## src/rtl/mem_access_unit.sv

```systemverilog
// Data-memory access stage: runs a req/ack transaction per load or store,
// stalls the pipeline while busy, and registers formatted load data.
module mem_access_unit #(
   parameter int unsigned TIMEOUT = 200
) (
   input  logic        clk,
   input  logic        nrst,
   input  logic        i_MEM_ctrl_MemRead,
   input  logic        i_MEM_ctrl_MemWrite,
   input  logic [1:0]  i_MEM_ctrl_Size,
   input  logic        i_MEM_ctrl_Unsigned,
   input  logic [31:0] i_MEM_data_Addr,
   input  logic [31:0] i_MEM_data_WData,
   output logic        o_dmem_req,
   output logic        o_dmem_we,
   output logic [31:0] o_dmem_addr,
   output logic [3:0]  o_dmem_be,
   output logic [31:0] o_dmem_wdata,
   input  logic        i_dmem_ack,
   input  logic [31:0] i_dmem_rdata,
   output logic [31:0] o_MEM_data_MemData,
   output logic        o_stall,
   output logic        o_misalign,
   output logic        o_bus_err
);

   typedef enum logic {IDLE, BUSY} state_t;

   state_t      state_q, state_d;
   logic        req_q, req_d, we_q, we_d;
   logic [31:0] addr_q, addr_d, wdata_q, wdata_d;
   logic [3:0]  be_q, be_d;
   logic [1:0]  size_q, size_d, lane_q, lane_d;
   logic        uns_q, uns_d, load_q, load_d;
   logic [7:0]  cnt_q, cnt_d;
   logic [31:0] mem_q, mem_d;
   logic        misalign_q, misalign_d, bus_err_q, bus_err_d;

   logic        access, misaligned, timeout_hit;
   logic [3:0]  be_fmt;
   logic [31:0] wdata_fmt, rdata_fmt;
   logic [7:0]  byte_v;
   logic [15:0] half_v;

   assign access     = i_MEM_ctrl_MemRead | i_MEM_ctrl_MemWrite;
   assign misaligned = ((i_MEM_ctrl_Size == 2'b01) & i_MEM_data_Addr[0]) |
                       (i_MEM_ctrl_Size[1] & (i_MEM_data_Addr[1:0] != 2'b00));
   assign timeout_hit = (state_q == BUSY) & (cnt_q == 8'(TIMEOUT - 1)) & ~i_dmem_ack;

   always_comb begin
      be_fmt    = 4'b1111;
      wdata_fmt = i_MEM_data_WData;
      case (i_MEM_ctrl_Size)
         2'b00: begin
            be_fmt    = 4'b0001 << i_MEM_data_Addr[1:0];
            wdata_fmt = {4{i_MEM_data_WData[7:0]}};
         end
         2'b01: begin
            be_fmt    = i_MEM_data_Addr[1] ? 4'b1100 : 4'b0011;
            wdata_fmt = {2{i_MEM_data_WData[15:0]}};
         end
         default: ;
      endcase
   end

   // Lane selection uses the byte offset captured at request time.
   always_comb begin
      byte_v    = 8'(i_dmem_rdata >> {lane_q, 3'b000});
      half_v    = lane_q[1] ? i_dmem_rdata[31:16] : i_dmem_rdata[15:0];
      rdata_fmt = i_dmem_rdata;
      case (size_q)
         2'b00:   rdata_fmt = uns_q ? {24'h0, byte_v} : {{24{byte_v[7]}}, byte_v};
         2'b01:   rdata_fmt = uns_q ? {16'h0, half_v} : {{16{half_v[15]}}, half_v};
         default: ;
      endcase
   end

   always_comb begin
      state_d    = state_q;
      req_d      = req_q;
      we_d       = we_q;
      addr_d     = addr_q;
      be_d       = be_q;
      wdata_d    = wdata_q;
      size_d     = size_q;
      lane_d     = lane_q;
      uns_d      = uns_q;
      load_d     = load_q;
      cnt_d      = cnt_q;
      mem_d      = mem_q;
      misalign_d = 1'b0;
      bus_err_d  = 1'b0;
      o_stall    = 1'b0;
      case (state_q)
         IDLE: begin
            if (access) begin
               if (misaligned) begin
                  misalign_d = 1'b1;
               end else begin
                  o_stall = 1'b1;
                  req_d   = 1'b1;
                  we_d    = i_MEM_ctrl_MemWrite;
                  addr_d  = {i_MEM_data_Addr[31:2], 2'b00};
                  be_d    = be_fmt;
                  wdata_d = wdata_fmt;
                  size_d  = i_MEM_ctrl_Size;
                  lane_d  = i_MEM_data_Addr[1:0];
                  uns_d   = i_MEM_ctrl_Unsigned;
                  load_d  = ~i_MEM_ctrl_MemWrite;
                  cnt_d   = '0;
                  state_d = BUSY;
               end
            end
         end
         BUSY: begin
            o_stall = ~i_dmem_ack & ~timeout_hit;
            if (i_dmem_ack) begin
               req_d   = 1'b0;
               we_d    = 1'b0;
               be_d    = '0;
               state_d = IDLE;
               if (load_q) mem_d = rdata_fmt;
            end else if (timeout_hit) begin
               req_d     = 1'b0;
               we_d      = 1'b0;
               be_d      = '0;
               bus_err_d = 1'b1;
               state_d   = IDLE;
            end else begin
               cnt_d = cnt_q + 8'd1;
            end
         end
         default: state_d = IDLE;
      endcase
      if (!nrst) o_stall = 1'b0;
   end

   always_ff @(posedge clk) begin
      if (!nrst) begin
         state_q    <= IDLE;
         req_q      <= 1'b0;
         we_q       <= 1'b0;
         addr_q     <= '0;
         be_q       <= '0;
         wdata_q    <= '0;
         size_q     <= '0;
         lane_q     <= '0;
         uns_q      <= 1'b0;
         load_q     <= 1'b0;
         cnt_q      <= '0;
         mem_q      <= '0;
         misalign_q <= 1'b0;
         bus_err_q  <= 1'b0;
      end else begin
         state_q    <= state_d;
         req_q      <= req_d;
         we_q       <= we_d;
         addr_q     <= addr_d;
         be_q       <= be_d;
         wdata_q    <= wdata_d;
         size_q     <= size_d;
         lane_q     <= lane_d;
         uns_q      <= uns_d;
         load_q     <= load_d;
         cnt_q      <= cnt_d;
         mem_q      <= mem_d;
         misalign_q <= misalign_d;
         bus_err_q  <= bus_err_d;
      end
   end

   assign o_dmem_req         = req_q;
   assign o_dmem_we          = we_q;
   assign o_dmem_addr        = addr_q;
   assign o_dmem_be          = be_q;
   assign o_dmem_wdata       = wdata_q;
   assign o_MEM_data_MemData = mem_q;
   assign o_misalign         = misalign_q;
   assign o_bus_err          = bus_err_q;

endmodule

```

## config.mk

```make
export PLATFORM = ihp-sg13g2
export DESIGN_NAME = mem_access_unit
export DESIGN_NICKNAME = d
export VERILOG_FILES = /design/src/rtl/mem_access_unit.sv
export SDC_FILE = /design/constraint.sdc
export NUM_CORES = 1
export LEC_CHECK = 0
export ABC_AREA = 1
export BUFFER_PORTS_ARGS = -buffer_cell sg13g2_buf_2
export CORE_ASPECT_RATIO = 0.75
export CORE_MARGIN = 20
export CORE_UTILIZATION = 35
export CTS_CLUSTER_SIZE = 5
export DETAILED_ROUTE_END_ITERATION = 12
export PLACE_DENSITY = 0.71
export RECOVER_POWER = 50
export SETUP_SLACK_MARGIN = 0.2
export SLEW_MARGIN = 10
export SYNTH_ARGS = -nofsm -noshare
export SYNTH_HDL_FRONTEND = slang
export SYNTH_SLANG_ARGS = --single-unit
```

## constraint.sdc

```tcl
create_clock -name clk -period 0.9 [get_ports clk]
set_input_delay 0.135 -clock clk [delete_from_list [all_inputs] [get_ports clk]]
set_output_delay 0.135 -clock clk [all_outputs]
set_load 0.1 [all_outputs]
```

## Word level (Yosys, flattened, before mapping)

Index checks and enable logic that the tools add are counted.

| cells by class | value |
|---|---|
| multiplexer cells | 34 |
| eq/ne operators | 8 |
| reduce and logical (&&, ||, !) cells | 9 |
| add/subtract/negate cells | 1 |
| bitwise logic cells | 14 |
| shift-type cells | 2 |

Operators with widths:

| cell | number |
|---|---|
| $pmux W32 S2 | 2 |
| $mux W32 | 2 |
| $mux W8 | 4 |
| $shr A32 B5 Y8 | 1 |
| $mux W4 | 5 |
| $mux W16 | 1 |
| $pmux W4 S2 | 2 |
| $pmux W8 S2 | 1 |
| $mux W1 | 13 |
| $reduce_and A3 Y1 | 3 |
| $add A8 B1 Y8 const B | 1 |
| $eq A8 B8 Y1 const B | 1 |
| $ne A2 B2 Y1 const B | 4 |
| $pmux W1 S2 | 4 |
| $not A1 Y1 | 7 |
| $reduce_or A3 Y1 | 2 |
| $and A1 B1 Y1 | 5 |
| $eq A2 B1 Y1 const B | 2 |
| $logic_not A2 Y1 | 2 |
| $reduce_and A4 Y1 | 1 |
| $shl A1 B2 Y4 const A | 1 |
| $ne A3 B2 Y1 const B | 1 |
| $or A1 B1 Y1 | 2 |
| $reduce_bool A2 Y1 | 1 |

| word-level totals | value |
|---|---|
| register bits | 117 |
| bits of input ports | 104 |
| logic and storage cells | 82 |
| output and inout bits | 105 |

## Longest topological paths before layout

Gate-level depths: netlist of the first run.

| logic depth | value |
|---|---|
| depth in word-level cells | 7 |
| mapped depth | 10 |
| depth with buffers taken out | 9 |

## Least setup slack after synthesis of the first run

No wires, ideal clock.

| timing path | value |
|---|---|
| path type | input to output |
| from | input port i_MEM_ctrl_Size[0] |
| to | output port o_stall |
| path slack | -497 ps |
| data required time | 765 ps |
| stages on the path | 8 |
| path buffers | 1 |
| arrival time | 1262 ps |
| cells stage by stage | buf_4 -> nor2_2 -> inv_4 -> nand2_2 -> nand2_2 -> nand2_2 -> nand2_2 -> nor2_1 |

| on the way | value |
|---|---|
| word-level cells in the longest chain between the ends | 7 |

RTL lines:

| element | line | text |
|---|---|---|
| start, declared | 10 | `input logic [1:0] i_MEM_ctrl_Size,` |
| $eq A2 B1 Y1 | 46 | `assign misaligned = ((i_MEM_ctrl_Size == 2'b01) & i_MEM_data_Addr[0]) \|` |
| $and A1 B1 Y1 | 46 |  |
| $or A1 B1 Y1 | 46 |  |
| $mux W1 | 97 | `if (misaligned) begin` |
| $mux W1 | 96 | `if (access) begin` |
| $pmux W1 S2 | 94 | `case (state_q)` |
| $mux W1 | 135 | `if (!nrst) o_stall = 1'b0;` |
| end, declared | 22 | `output logic o_stall,` |

No other way between the ends.

## Worst setup path after layout of the first run

| timing path | value |
|---|---|
| from | register state_q |
| to | register addr_q[13], in the netlist o_dmem_addr[13] |

| on the way | value |
|---|---|
| word-level cells in the longest chain between the ends | 2 |

RTL lines:

| element | line | text |
|---|---|---|
| start, declared | 29 | `state_t state_q, state_d;` |
| start signal, assigned | 155 | `state_q <= state_d;` |
| $not A1 Y1 (no line) | - |  |
| $reduce_and A3 Y1 (no line) | - |  |
| end signal, assigned | 158 | `addr_q <= addr_d;` |
| end, declared | 31 | `logic [31:0] addr_q, addr_d, wdata_q, wdata_d;` |

No other way between the ends.
A chain may end at the register's enable or synchronous reset.

==> flow_summary_export.csv, run 1 <==
group,metric,value,unit
detailed_routing,avgViaCountPerCell,5.80,
timing,worst_slew_pin_slew,0.266,ns
timing,final-setup-viol-count,117,
critical_path,cp-end-kind,"flip-flop",
timing,fin_crit_sh,1.35,
critical_path,cp_slowest_cell,"dfrbpq_2",
pwr,power_density,905,mW/mm2
clock_network,cts_tree,"done",
clock_network,cts.sinks,117,
outcome,violations,"max-fanout violations, negative setup slack",
synthesis,synth_area,0.0105,mm2
detailed_routing,drtPass1Iterations,4,
outcome,status,"complete, but fails checks",
detailed_routing,wl_metal4,3360,um
placement,io_buffers,206,
clock_network,clkTransAtPathRegs,0.02,ns
die,dieArea,0.0456,mm2
placement,place_hpwl,23000,um
die,coreArea,0.0287,mm2
critical_path,crit_top_cell,"buf_8",
critical_path,crit_start,"state_q",
finish,area_growth,111,%
timing,fin_crit,1.22,ns
timing,drv_fanout,1,
detailed_routing,drt-metal2-wl,23100,um
global_route,grt_max_degree,17,
critical_path,path_class,"flip-flop to flip-flop",
detailed_routing,num_vias,7679,
critical_path,slowest_delay,0.20,ns
synthesis,dominantRegCellSynth,"dfrbpq_1",
global_route,grt.overflow.total,0,
placement,dp.cells,1071,
finish,stdcell_count,1323,
timing,skew,0.00747,ns
die,die_h,190,um
clock_network,insertion_delay,0.37,ns
timing,layout_setup_ws,-0.316,ns
synthesis,synth-seq-cells,117,
flow_run,drv_cap,0,
timing,hold_ws,0.0244,ns
critical_path,critPathRequiredTime,1.13,ns
worst_hold_path,hp-start,"i_dmem_rdata[19]",
synthesis,synth_cell_type_count,30,
timing,relSlewSlack,0.894,
critical_path,startpoint_type,"flip-flop",
clock_network,numCtsBuffers,49,
pwr,power.total,0.0201,W
finish,drive_gt1_frac,0.394,
critical_path,r2r_start,"state_q",
finish,antenna_cells,0,
detailed_routing,drt_drc_violations_left,0,
pwr,ir_worst_vdd,13400,uV
synthesis,postSynthCellCount,657,
detailed_routing,drt_iter0_markers,644,
global_route,grt_pass1_wl,56800,um
placement,place_congestion,0.608,
critical_path,critPathArrivalTime,1.45,ns
worst_hold_path,hold_path_class,"input port to flip-flop",
die,rows,38,
clock_network,root_buffer,"buf_8",
global_route,first_global_vias,7332,
die,n_tap_cell,0,
synthesis,ys_seq_area_frac,0.546,
critical_path,path_max_fanout,8,
detailed_routing,wl,43600,um
timing,hold_viol_final,0,
critical_path,cp_cell_sequence,"buf_1, buf_8, nor2_2, nand2_2, buf_8, buf_8, buf_4, o21ai_1, a21oi_2",
synthesis,avgSynthCellArea,16.0,um2
detailed_routing,wl_per_cell,33.0,um
timing,rsz0062_at_grt,"true",
die,num_io_pins,209,
die,fp.dieW,240,um
detailed_routing,final_antenna_net_count,0,
clock_network,htreeDepth,5,
finish,utilization,0.774,
global_route,antenna_found_initial,0,
die,start_util,0.366,
synthesis,ys_warn_count,1,
pwr,leakage,740,nW
global_route,groute.usage.overall,0.110,
timing,fmax,0.822,GHz
clock_network,cts_buffer_depth,3,
detailed_routing,route.metal3.wl,17100,um
timing,drv_slew,0,
finish,nets,1416,
==> critical path, delay by kind of cell, from the launching register on <==
kind                   cells  cell delay, ns
AOI/OAI and AO/OA          2            0.27
DFF                        1            0.20
buffers and inverters      5            0.49
and+or+nand+nor            2            0.13
==> state kept, by name, indices dropped and copies added (netlist names) <==
register            flops
size_q                  2
o_dmem_wdata           32
o_dmem_be               4
o_dmem_we               1
o_dmem_req              1
state_q                 1
o_dmem_addr            30
o_bus_err               1
o_misalign              1
cnt_q                   8
lane_q                  2
uns_q                   1
o_MEM_data_MemData     32
load_q                  1
==> path summary, 6_finish.rpt <==
check,to,slack (ns),cells past startpoint
setup / recovery,o_dmem_addr[13],-0.32,9
hold / removal,o_MEM_data_MemData[19],0.02,3
setup reg to reg,o_dmem_addr[13],-0.32,9
hold reg to reg,load_q,0.31,2
==> cell usage after synthesis (2+ instances only) <==
master / instances / area share
buf_1: 20 / 0.014
nor2_1: 38 / 0.026
buf_4: 9 / 0.012
a22oi_1: 3 / 0.0031
dfrbpq_1: 117 / 0.55
buf_8: 6 / 0.013
inv_1: 61 / 0.032
nor2b_2: 4 / 0.0048
a221oi_1: 13 / 0.018
nor2b_1: 3 / 0.0026
nand4_1: 2 / 0.0021
nand2_2: 10 / 0.010
nor2_2: 8 / 0.0083
o21ai_1: 113 / 0.098
buf_2: 14 / 0.012
a21oi_1: 139 / 0.12
nand2_1: 55 / 0.038
nand3_1: 9 / 0.0078
inv_2: 5 / 0.0035
inv_4: 2 / 0.0021
nor3_1: 16 / 0.014
a21oi_2: 2 / 0.0028
==> power breakdown <==
part / switching (W) / internal, W
registers: 0.000305 / 0.00755
logic: 0.00245 / 0.00219
clock network: 0.00227 / 0.00532
==> metrics by stage <==
stage,setup WS (ns),TNS [ns],instance area [um2]
after floorplan,-0.202,-2.43,12000
after global placement,-0.138,-9.24,14300
after detailed placement,-0.190,-13.91,14300
after CTS,-0.284,-5.85,21000
after global routing,-0.379,-26.67,22200
final,-0.316,-20.13,22200
==> metal layers <==
metal | vias up | track usage | part of all wire
Metal1 | 3543 | - | -
Metal3 | 482 | 0.159 | 0.39
Metal2 | 3648 | 0.293 | 0.53
Metal5 | - | 0 | 0.00044
Metal4 | 6 | 0.00450 | 0.077
==> logic make-up (layout without fill, tap and decap cells) <==
family,after synthesis,after routing,synth area share
multiplexers,1,1,0.00173
buffers and inverters,118,667,0.0907
AND/OR/NAND/NOR,148,148,0.118
AO/OA/AOI/OAI,271,271,0.243
flip-flops,117,117,0.546
other,2,119,0.00138
==> final cells by class <==
type / count / area [um2]
Inverter: 69 / 446
Timing Repair Buffer: 536 / 9210
Sequential cell: 117 / 5840
Tie cell: 119 / 864
Clock inverter: 11 / 59.9
Multi-Input combinational cell: 420 / 4260
Fill cell: 976 / 6480
Clock buffer: 51 / 1520
==> cells in the final DEF, fill, tap and decap left out, drive strengths merged, types with 2 or more instances in the layout <==
cell type and instances:
dfrbpq 117, nor3 17, dlygate4sd3 69, a21oi 141, tiehi 117, nand2 65, buf 518, a221oi 13
o21ai 113, nor2b 7, nor2 46, nand3 9, a22oi 3, nand4 2, tielo 2, inv 80
==> repair_timing <==
action | in CTS | in global routing
endpoints found under the hold margin | 64 | 1
gates resized for setup | 448 | 72
hold buffers | 68 | 1
setup buffers | 63 | 58
pin swaps | 18 | 25
setup endpoints to repair | 220 | 220
No activity file was read; power rests on OpenSTA's default activity.
==> run 2: changes to the inputs <==
--- a/config.mk
+++ b/config.mk
@@ -9,10 +9,10 @@
 export BUFFER_PORTS_ARGS = -buffer_cell sg13g2_buf_2
 export CORE_ASPECT_RATIO = 0.75
 export CORE_MARGIN = 20
-export CORE_UTILIZATION = 35
+export CORE_UTILIZATION = 47
 export CTS_CLUSTER_SIZE = 5
 export DETAILED_ROUTE_END_ITERATION = 12
-export PLACE_DENSITY = 0.71
+export PLACE_DENSITY = 0.88
 export RECOVER_POWER = 50
 export SETUP_SLACK_MARGIN = 0.2
 export SLEW_MARGIN = 10
==> run 2 against run 1 <==
Synthesized cell count unchanged. Synthesized area unchanged. The run now fails in clock tree synthesis (4_1_cts).
==> flow_summary_export.csv, run 2 <==
group,metric,value,unit
synthesis,postSynthCellCount,657,
synthesis,synth-seq-cells,117,
die,start_util,0.488,
placement,io_buffers,206,
placement,place_congestion,0.600,
clock_network,cts_buffer_depth,3,
outcome,stop_error,"[ERROR DPL-0038] Utilization greater than 100%, impossible to legalize",
synthesis,synth_simple_gate_area_frac,0.118,
placement,dp.cells,1067,
synthesis,synth_cell_type_count,30,
outcome,stop_stage,"clock tree synthesis (4_1_cts)",
synthesis,synth.area.top_cells,"dfrbpq_1 (55%), a21oi_1 (12%), o21ai_1 (9.8%)",
synthesis,dominantRegCellSynth,"dfrbpq_1",
synthesis,synth_compound_area_frac,0.243,
clock_network,cts_resized,506,
synthesis,ys_warn_count,1,
die,fp.dieW,213,um
outcome,status,"stopped before the end",
clock_network,numCtsBuffers,49,
clock_network,htreeDepth,5,
clock_network,cts.sinks,117,
die,die_h,169,um
synthesis,yosysTopAreaCellShare,0.546,
synthesis,synth_top_cell_by_area,"dfrbpq_1",
clock_network,hold_buffers,64,
placement,placed_cell_area,0.0143,mm2
die,num_io_pins,209,
synthesis,synth_area,0.0105,mm2
synthesis,synth_comb_area_leader,"compound AO/OA/AOI/OAI gates",
synthesis,synth.most_common_cell,"a21oi_1",
synthesis,avgSynthCellArea,16.0,um2
placement,place_hpwl,22300,um
synthesis,synthXorXnorAreaFrac,0,
synthesis,synth_common_cells,"a21oi_1 (139), dfrbpq_1 (117), o21ai_1 (113)",
synthesis,synth.mux.area_fraction,0.00173,
clock_network,postCtsSetupRepairBufs,87,
synthesis,ys_seq_area_frac,0.546,
die,rows,33,
clock_network,root_buffer,"buf_8",
==> run 2: cell counts after synthesis <==
No cell type changed its count.
==> run 2: cell families after synthesis <==
logic type | count (synthesis)
AOI/OAI and AO/OA | 271
and+or+nand+nor | 148
buffers and inverters | 118
DFF | 117
other | 2
muxes | 1
==> run 2: through the flow <==
step / utilization / worst slack (ns)
detailed placement: 0.667 / -0.240
global placement: 0.667 / -0.158
floorplan: - / -0.202
==> run 3: changes to the inputs <==
--- a/config.mk
+++ b/config.mk
@@ -7,14 +7,11 @@
 export LEC_CHECK = 0
 export ABC_AREA = 1
 export BUFFER_PORTS_ARGS = -buffer_cell sg13g2_buf_2
-export CORE_ASPECT_RATIO = 0.75
 export CORE_MARGIN = 20
-export CORE_UTILIZATION = 47
-export CTS_CLUSTER_SIZE = 5
+export CORE_UTILIZATION = 40
 export DETAILED_ROUTE_END_ITERATION = 12
-export PLACE_DENSITY = 0.88
+export PLACE_DENSITY_LB_ADDON = 0.15
 export RECOVER_POWER = 50
-export SETUP_SLACK_MARGIN = 0.2
 export SLEW_MARGIN = 10
 export SYNTH_ARGS = -nofsm -noshare
 export SYNTH_HDL_FRONTEND = slang
==> constraint.sdc (replaced) <==
create_clock -name clk -period 1.17 [get_ports clk]
set_input_delay 0.1755 -clock clk [delete_from_list [all_inputs] [get_ports clk]]
set_output_delay 0.1755 -clock clk [all_outputs]
set_load 0.1 [all_outputs]
==> run 3 against run 2 <==
The flow now finishes, with violations (max-fanout violations, negative setup slack).
==> flow_summary_export.csv, run 3 (same netlist as run 1, synthesis figures left out) <==
group,metric,value,unit
pwr,power_density,861,mW/mm2
detailed_routing,num_vias,5862,
global_route,grt.metal3_usage,0.138,
critical_path,r2r-end,"cnt_q[2]",
detailed_routing,drt_iter0_markers,221,
die,rows,42,
placement,place_congestion,0.571,
finish,final_cell_mix,"buf_2 (225), a21oi_1 (136), tiehi (117), o21ai_1 (113), dfrbpq_1 (110)",
outcome,violations,"max-fanout violations, negative setup slack",
critical_path,cp-end-kind,"output pin",
detailed_routing,drtPass1Iterations,4,
finish,layout_commonest_cell,"buf_2",
pwr,ir_worst_vdd,15800,uV
critical_path,path_class,"flip-flop to output pin",
global_route,groute.usage.overall,0.0882,
pwr,leakage,726,nW
global_route,grt.overflow.total,0,
detailed_routing,drt_drc_violations_left,0,
clock_network,insertion_delay,0.36,ns
finish,area_growth,51.0,%
die,n_tap_cell,0,
timing,rsz0062_at_grt,"true",
outcome,status,"complete, but fails checks",
timing,skew,0.00609,ns
critical_path,slowest_delay,0.19,ns
global_route,first_global_vias,6076,
global_route,grt_max_degree,17,
die,start_util,0.409,
timing,relSlewSlack,0.831,
timing,hold_viol_final,0,
clock_network,cts_tree,"done",
critical_path,crit_top_cell,"nor2_2",
timing,drv_fanout,1,
critical_path,path_max_fanout,3,
pwr,power.total,0.0136,W
die,num_io_pins,209,
die,dieArea,0.0408,mm2
global_route,grt_pass1_wl,41300,um
clock_network,cts.sinks,117,
worst_hold_path,hold_depth,3,
timing,fmax,0.809,GHz
timing,fin_crit_sh,1.06,
finish,final_area,0.0159,mm2
flow_run,drv_cap,0,
global_route,grtUsagemetal4,0,
clock_network,htreeDepth,5,
detailed_routing,wl_per_cell,24.0,um
placement,place_hpwl,21400,um
die,coreArea,0.0257,mm2
detailed_routing,avgViaCountPerCell,5.18,
detailed_routing,wl,27200,um
timing,layout_setup_ws,-0.0654,ns
global_route,busiest_layer,"Metal2",
clock_network,numCtsBuffers,49,
detailed_routing,final_antenna_net_count,0,
timing,worst_slew_pin_slew,0.423,ns
global_route,antenna_found_initial,0,
finish,antenna_cells,0,
critical_path,startpoint_type,"flip-flop",
critical_path,critPathRequiredTime,0.99,ns
critical_path,critPathArrivalTime,1.06,ns
clock_network,clkTransAtPathRegs,0.02,ns
die,fp.dieW,202,um
placement,placed_cell_area,0.0136,mm2
timing,setup_tns,-0.102,ns
clock_network,cts_buffer_depth,3,
critical_path,crit_start,"cnt_q[1]",
critical_path,rr_worst_depth,13,
critical_path,cp_cell_sequence,"nand3_1, buf_1, nor2_2, a21oi_2, nand2_2, nor2_2, buf_16",
placement,io_buffers,206,
timing,fin_crit,1.24,ns
timing,final-setup-viol-count,2,
finish,utilization,0.617,
global_route,globalRoutemetal2Util,0.225,
timing,drv_slew,0,
worst_hold_path,hold_path_class,"input port to flip-flop",
critical_path,rrSetupSlack,-0.04,ns
critical_path,cp_slowest_cell,"dfrbpq_2",
finish,drive_gt1_frac,0.310,
critical_path,r2r_start,"cnt_q[1]",
clock_network,root_buffer,"buf_8",
critical_path,cp-endpoint,"o_stall",
finish,nets,1227,
die,die_h,202,um
## run 3: worst min-delay path by stage
stage	start	end	slack, ns
floorplan	load_q	load_q	0.27
global placement	o_dmem_addr[4]	o_dmem_addr[4]	0.27
detailed placement	o_dmem_addr[3]	o_dmem_addr[3]	0.28
CTS	i_MEM_data_Addr[7]	o_dmem_addr[7]	0.002
global route	i_MEM_data_Addr[9]	o_dmem_addr[9]	0.002
finish	i_MEM_data_WData[23]	o_dmem_wdata[23]	0.02
## run 3: area by class of cell
type	instances	area (um2)
Clock inverter	11	59.9
Clock buffer	49	1500
Multi-Input combinational cell	420	3880
Sequential cell	117	5740
Tie cell	119	864
Timing Repair Buffer	347	3400
Inverter	69	399
Fill cell	1370	9820
## run 3: where the power goes
part / total, W / switching, W / internal [W]
Combinational: 0.00211 / 0.00153 / 0.000581
Clock: 0.00568 / 0.00161 / 0.00407
Sequential: 0.00586 / 0.0000931 / 0.00577
Total: 0.0136 / 0.00323 / 0.0104
## run 3: critical path: cells and delay by family (launching register included)
family | cells | cell delay, ns
AO/OA/AOI/OAI | 1 | 0.06
buffers and inverters | 2 | 0.19
flip-flops | 1 | 0.19
AND/OR/NAND/NOR | 4 | 0.26
## run 3: per-stage QoR
stage / cells / hold WS (ns) / worst slack [ns]
6_report: 1132 / 0.0185 / -0.0654
5_1_grt: 1132 / 0.00232 / -0.137
3_5_place_dp: 1025 / 0.277 / -0.00535
3_3_place_gp: 1022 / 0.275 / 0.0176
2_1_floorplan: 774 / 0.268 / -0.0212
4_1_cts: 1123 / 0.00160 / -0.0528
## run 3: repair_timing
item,4_1_cts,5_1_grt
setup buffers,21,8
pin swaps,5,8
hold buffers,19,4
endpoints found under the hold margin,19,4
gates resized for setup,14,19
endpoints found under the setup margin,1,24
## run 3: per-layer routing
layer / wire length (um) / share of wire
Metal5: 0 / 0
Metal4: 608 / 0.022
Metal3: 11500 / 0.42
Metal2: 15100 / 0.56
==> run 4: changes to the inputs <==
--- a/config.mk
+++ b/config.mk
@@ -7,6 +7,7 @@
 export LEC_CHECK = 0
 export ABC_AREA = 1
 export BUFFER_PORTS_ARGS = -buffer_cell sg13g2_buf_2
+export CAP_MARGIN = 5
 export CORE_MARGIN = 20
 export CORE_UTILIZATION = 40
 export DETAILED_ROUTE_END_ITERATION = 12
==> constraint.sdc (replaced) <==
create_clock -name clk -period 1.17 [get_ports clk]
set_input_delay 0.234 -clock clk [delete_from_list [all_inputs] [get_ports clk]]
set_output_delay 0.234 -clock clk [all_outputs]
set_load 0.1 [all_outputs]
==> run 4 against run 3 <==
The run still ends with max-fanout violations, negative setup slack unresolved. Flip-flop and latch count stayed put. Die area did not move. Critical endpoint unchanged. Sequential share of layout area increased by 1.4 points.
==> flow_summary_export.csv, run 4 (same netlist as run 1, synthesis figures left out) <==
group,metric,value,unit
timing,final-setup-viol-count,9,
die,start_util,0.409,
critical_path,cp-end-kind,"output pin",
critical_path,path_class,"flip-flop to output pin",
die,coreArea,0.0257,mm2
finish,area_growth,45.5,%
finish,antenna_cells,0,
clock_network,insertion_delay,0.37,ns
placement,io_buffers,206,
placement,place_congestion,0.568,
critical_path,crit_top_cell,"nor2_2",
critical_path,path_max_fanout,4,
flow_run,drv_cap,0,
timing,fin_crit_sh,1.10,
worst_hold_path,hold_path_class,"input port to flip-flop",
global_route,first_global_vias,6009,
pwr,power_switching_share,0.236,
detailed_routing,drt_iter0_markers,186,
timing,worst_slew_pin_slew,0.233,ns
pwr,pwr-share-comb,0.150,
detailed_routing,drtPass1Iterations,4,
pwr,intPower,0.0104,W
global_route,groute.usage.overall,0.0862,
clock_network,htreeDepth,5,
detailed_routing,wl_per_cell,23.9,um
die,fp.dieW,202,um
detailed_routing,avgViaCountPerCell,5.15,
timing,drv_slew,0,
die,dieArea,0.0408,mm2
clock_network,hold_buffers,0,
timing,hold_ws,0.0464,ns
clock_network,clkTransAtPathRegs,0.02,ns
pwr,clkPwrFrac,0.418,
clock_network,cts_buffer_depth,3,
critical_path,cp_top_family,"simple AND/OR/NAND/NOR gates",
outcome,status,"complete, but fails checks",
timing,fmax,0.777,GHz
die,die_h,202,um
global_route,grt.overflow.total,0,
critical_path,critPathArrivalTime,1.05,ns
timing,relSlewSlack,0.907,
outcome,violations,"max-fanout violations, negative setup slack",
global_route,grt_pass1_wl,40400,um
timing,setup_tns,-0.225,ns
pwr,ir_worst_vdd,20700,uV
timing,skew,0.00839,ns
detailed_routing,drt_drc_violations_left,0,
die,rows,42,
finish,nets,1197,
detailed_routing,wl,26400,um
die,num_io_pins,209,
finish,final_cell_mix,"buf_2 (221), a21oi_1 (138), tiehi (117), o21ai_1 (113), dfrbpq_1 (111)",
critical_path,cp_cell_sequence,"inv_2, nor2_2, nand2_2, nor2_2, a21oi_2, nand2_2, nor2_2, buf_16",
clock_network,root_buffer,"buf_8",
finish,drive_gt1_frac,0.301,
pwr,power_density,888,mW/mm2
placement,place_ws,0.0233,ns
clock_network,cts_tree,"done",
placement,place_hpwl,21200,um
timing,hold_viol_final,0,
critical_path,critPathRequiredTime,0.94,ns
critical_path,cp_slowest_cell,"dfrbpq_2",
critical_path,slowest_delay,0.20,ns
finish,stdcell_count,1102,
clock_network,numCtsBuffers,49,
timing,fin_crit,1.29,ns
timing,drv_fanout,1,
timing,rsz0062_at_grt,"true",
global_route,grt_max_degree,17,
detailed_routing,num_vias,5676,
finish,layout_commonest_cell,"buf_2",
die,n_tap_cell,0,
detailed_routing,final_antenna_net_count,0,
timing,layout_setup_ws,-0.117,ns
clock_network,cts.sinks,117,
critical_path,crit_buf_inv,2,
global_route,antenna_found_initial,0,
placement,dp.cells,1032,
pwr,seqPwrFrac,0.432,
pwr,leakage,741,nW
pwr,p_sw,0.00321,W
pwr,power.total,0.0136,W
critical_path,startpoint_type,"flip-flop",
## run 4: power groups by stage
stage               Clock, W  Combinational, W  Sequential, W
floorplan                  0          0.000627        0.00672
global placement           0           0.00203        0.00590
detailed placement         0           0.00203        0.00590
CTS                  0.00574           0.00205        0.00586
global route         0.00599           0.00217        0.00588
finish               0.00568           0.00203        0.00586
## run 4: worst reg2reg max path, stage delays in order, from the launching register on
cell      delay [ns]
dfrbpq_2        0.19
buf_1           0.09
nor2_1          0.09
nand2_2         0.07
buf_1           0.15
inv_2           0.14
buf_8           0.11
buf_1           0.10
o21ai_1         0.07
a21oi_1         0.06
## run 4: cell type report
class	instances	area, um2
fillers	1456	10400
flip-flops and latches	117	5740
multi-input cells	420	3840
repair buffers	317	2860
clock buffers	49	1500
tie cells	119	864
inverters	69	403
clock inverters	11	59.9
## run 4: path summary, 6_finish.rpt
| path | from | to | slack, ns | cells past startpoint |
|---|---|---|---|---|
| worst max-delay path | state_q | o_stall | -0.12 | 8 |
| worst min-delay path | i_dmem_rdata[2] | o_MEM_data_MemData[2] | 0.05 | 3 |
| worst max register to register | state_q | o_dmem_wdata[25] | -0.03 | 9 |
| worst min register to register | o_dmem_addr[25] | o_dmem_addr[25] | 0.28 | 2 |
## run 4: per-layer routing
metal | track usage | up-vias | wire length, um
Metal4 | 0 | 2 | 425
Metal1 | - | 3093 | -
Metal5 | 0 | - | 2
Metal2 | 0.212 | 2519 | 14100
Metal3 | 0.141 | 62 | 11800
## run 4: metrics by stage
stage,instance area (um2),utilization
2_1_floorplan,11400,-
3_3_place_gp,13600,0.531
3_5_place_dp,13600,0.531
4_1_cts,15300,0.595
5_1_grt,15300,0.595
6_report,15300,0.595
## run 4: what timing repair did
action | 4_1_cts | 5_1_grt
setup buffers | 5 | 6
gates cloned | 0 | 0
endpoints found under the hold margin | 0 | 0
resized for setup | 13 | 7
pin swaps | 4 | 8
setup endpoints to repair | 1 | 19
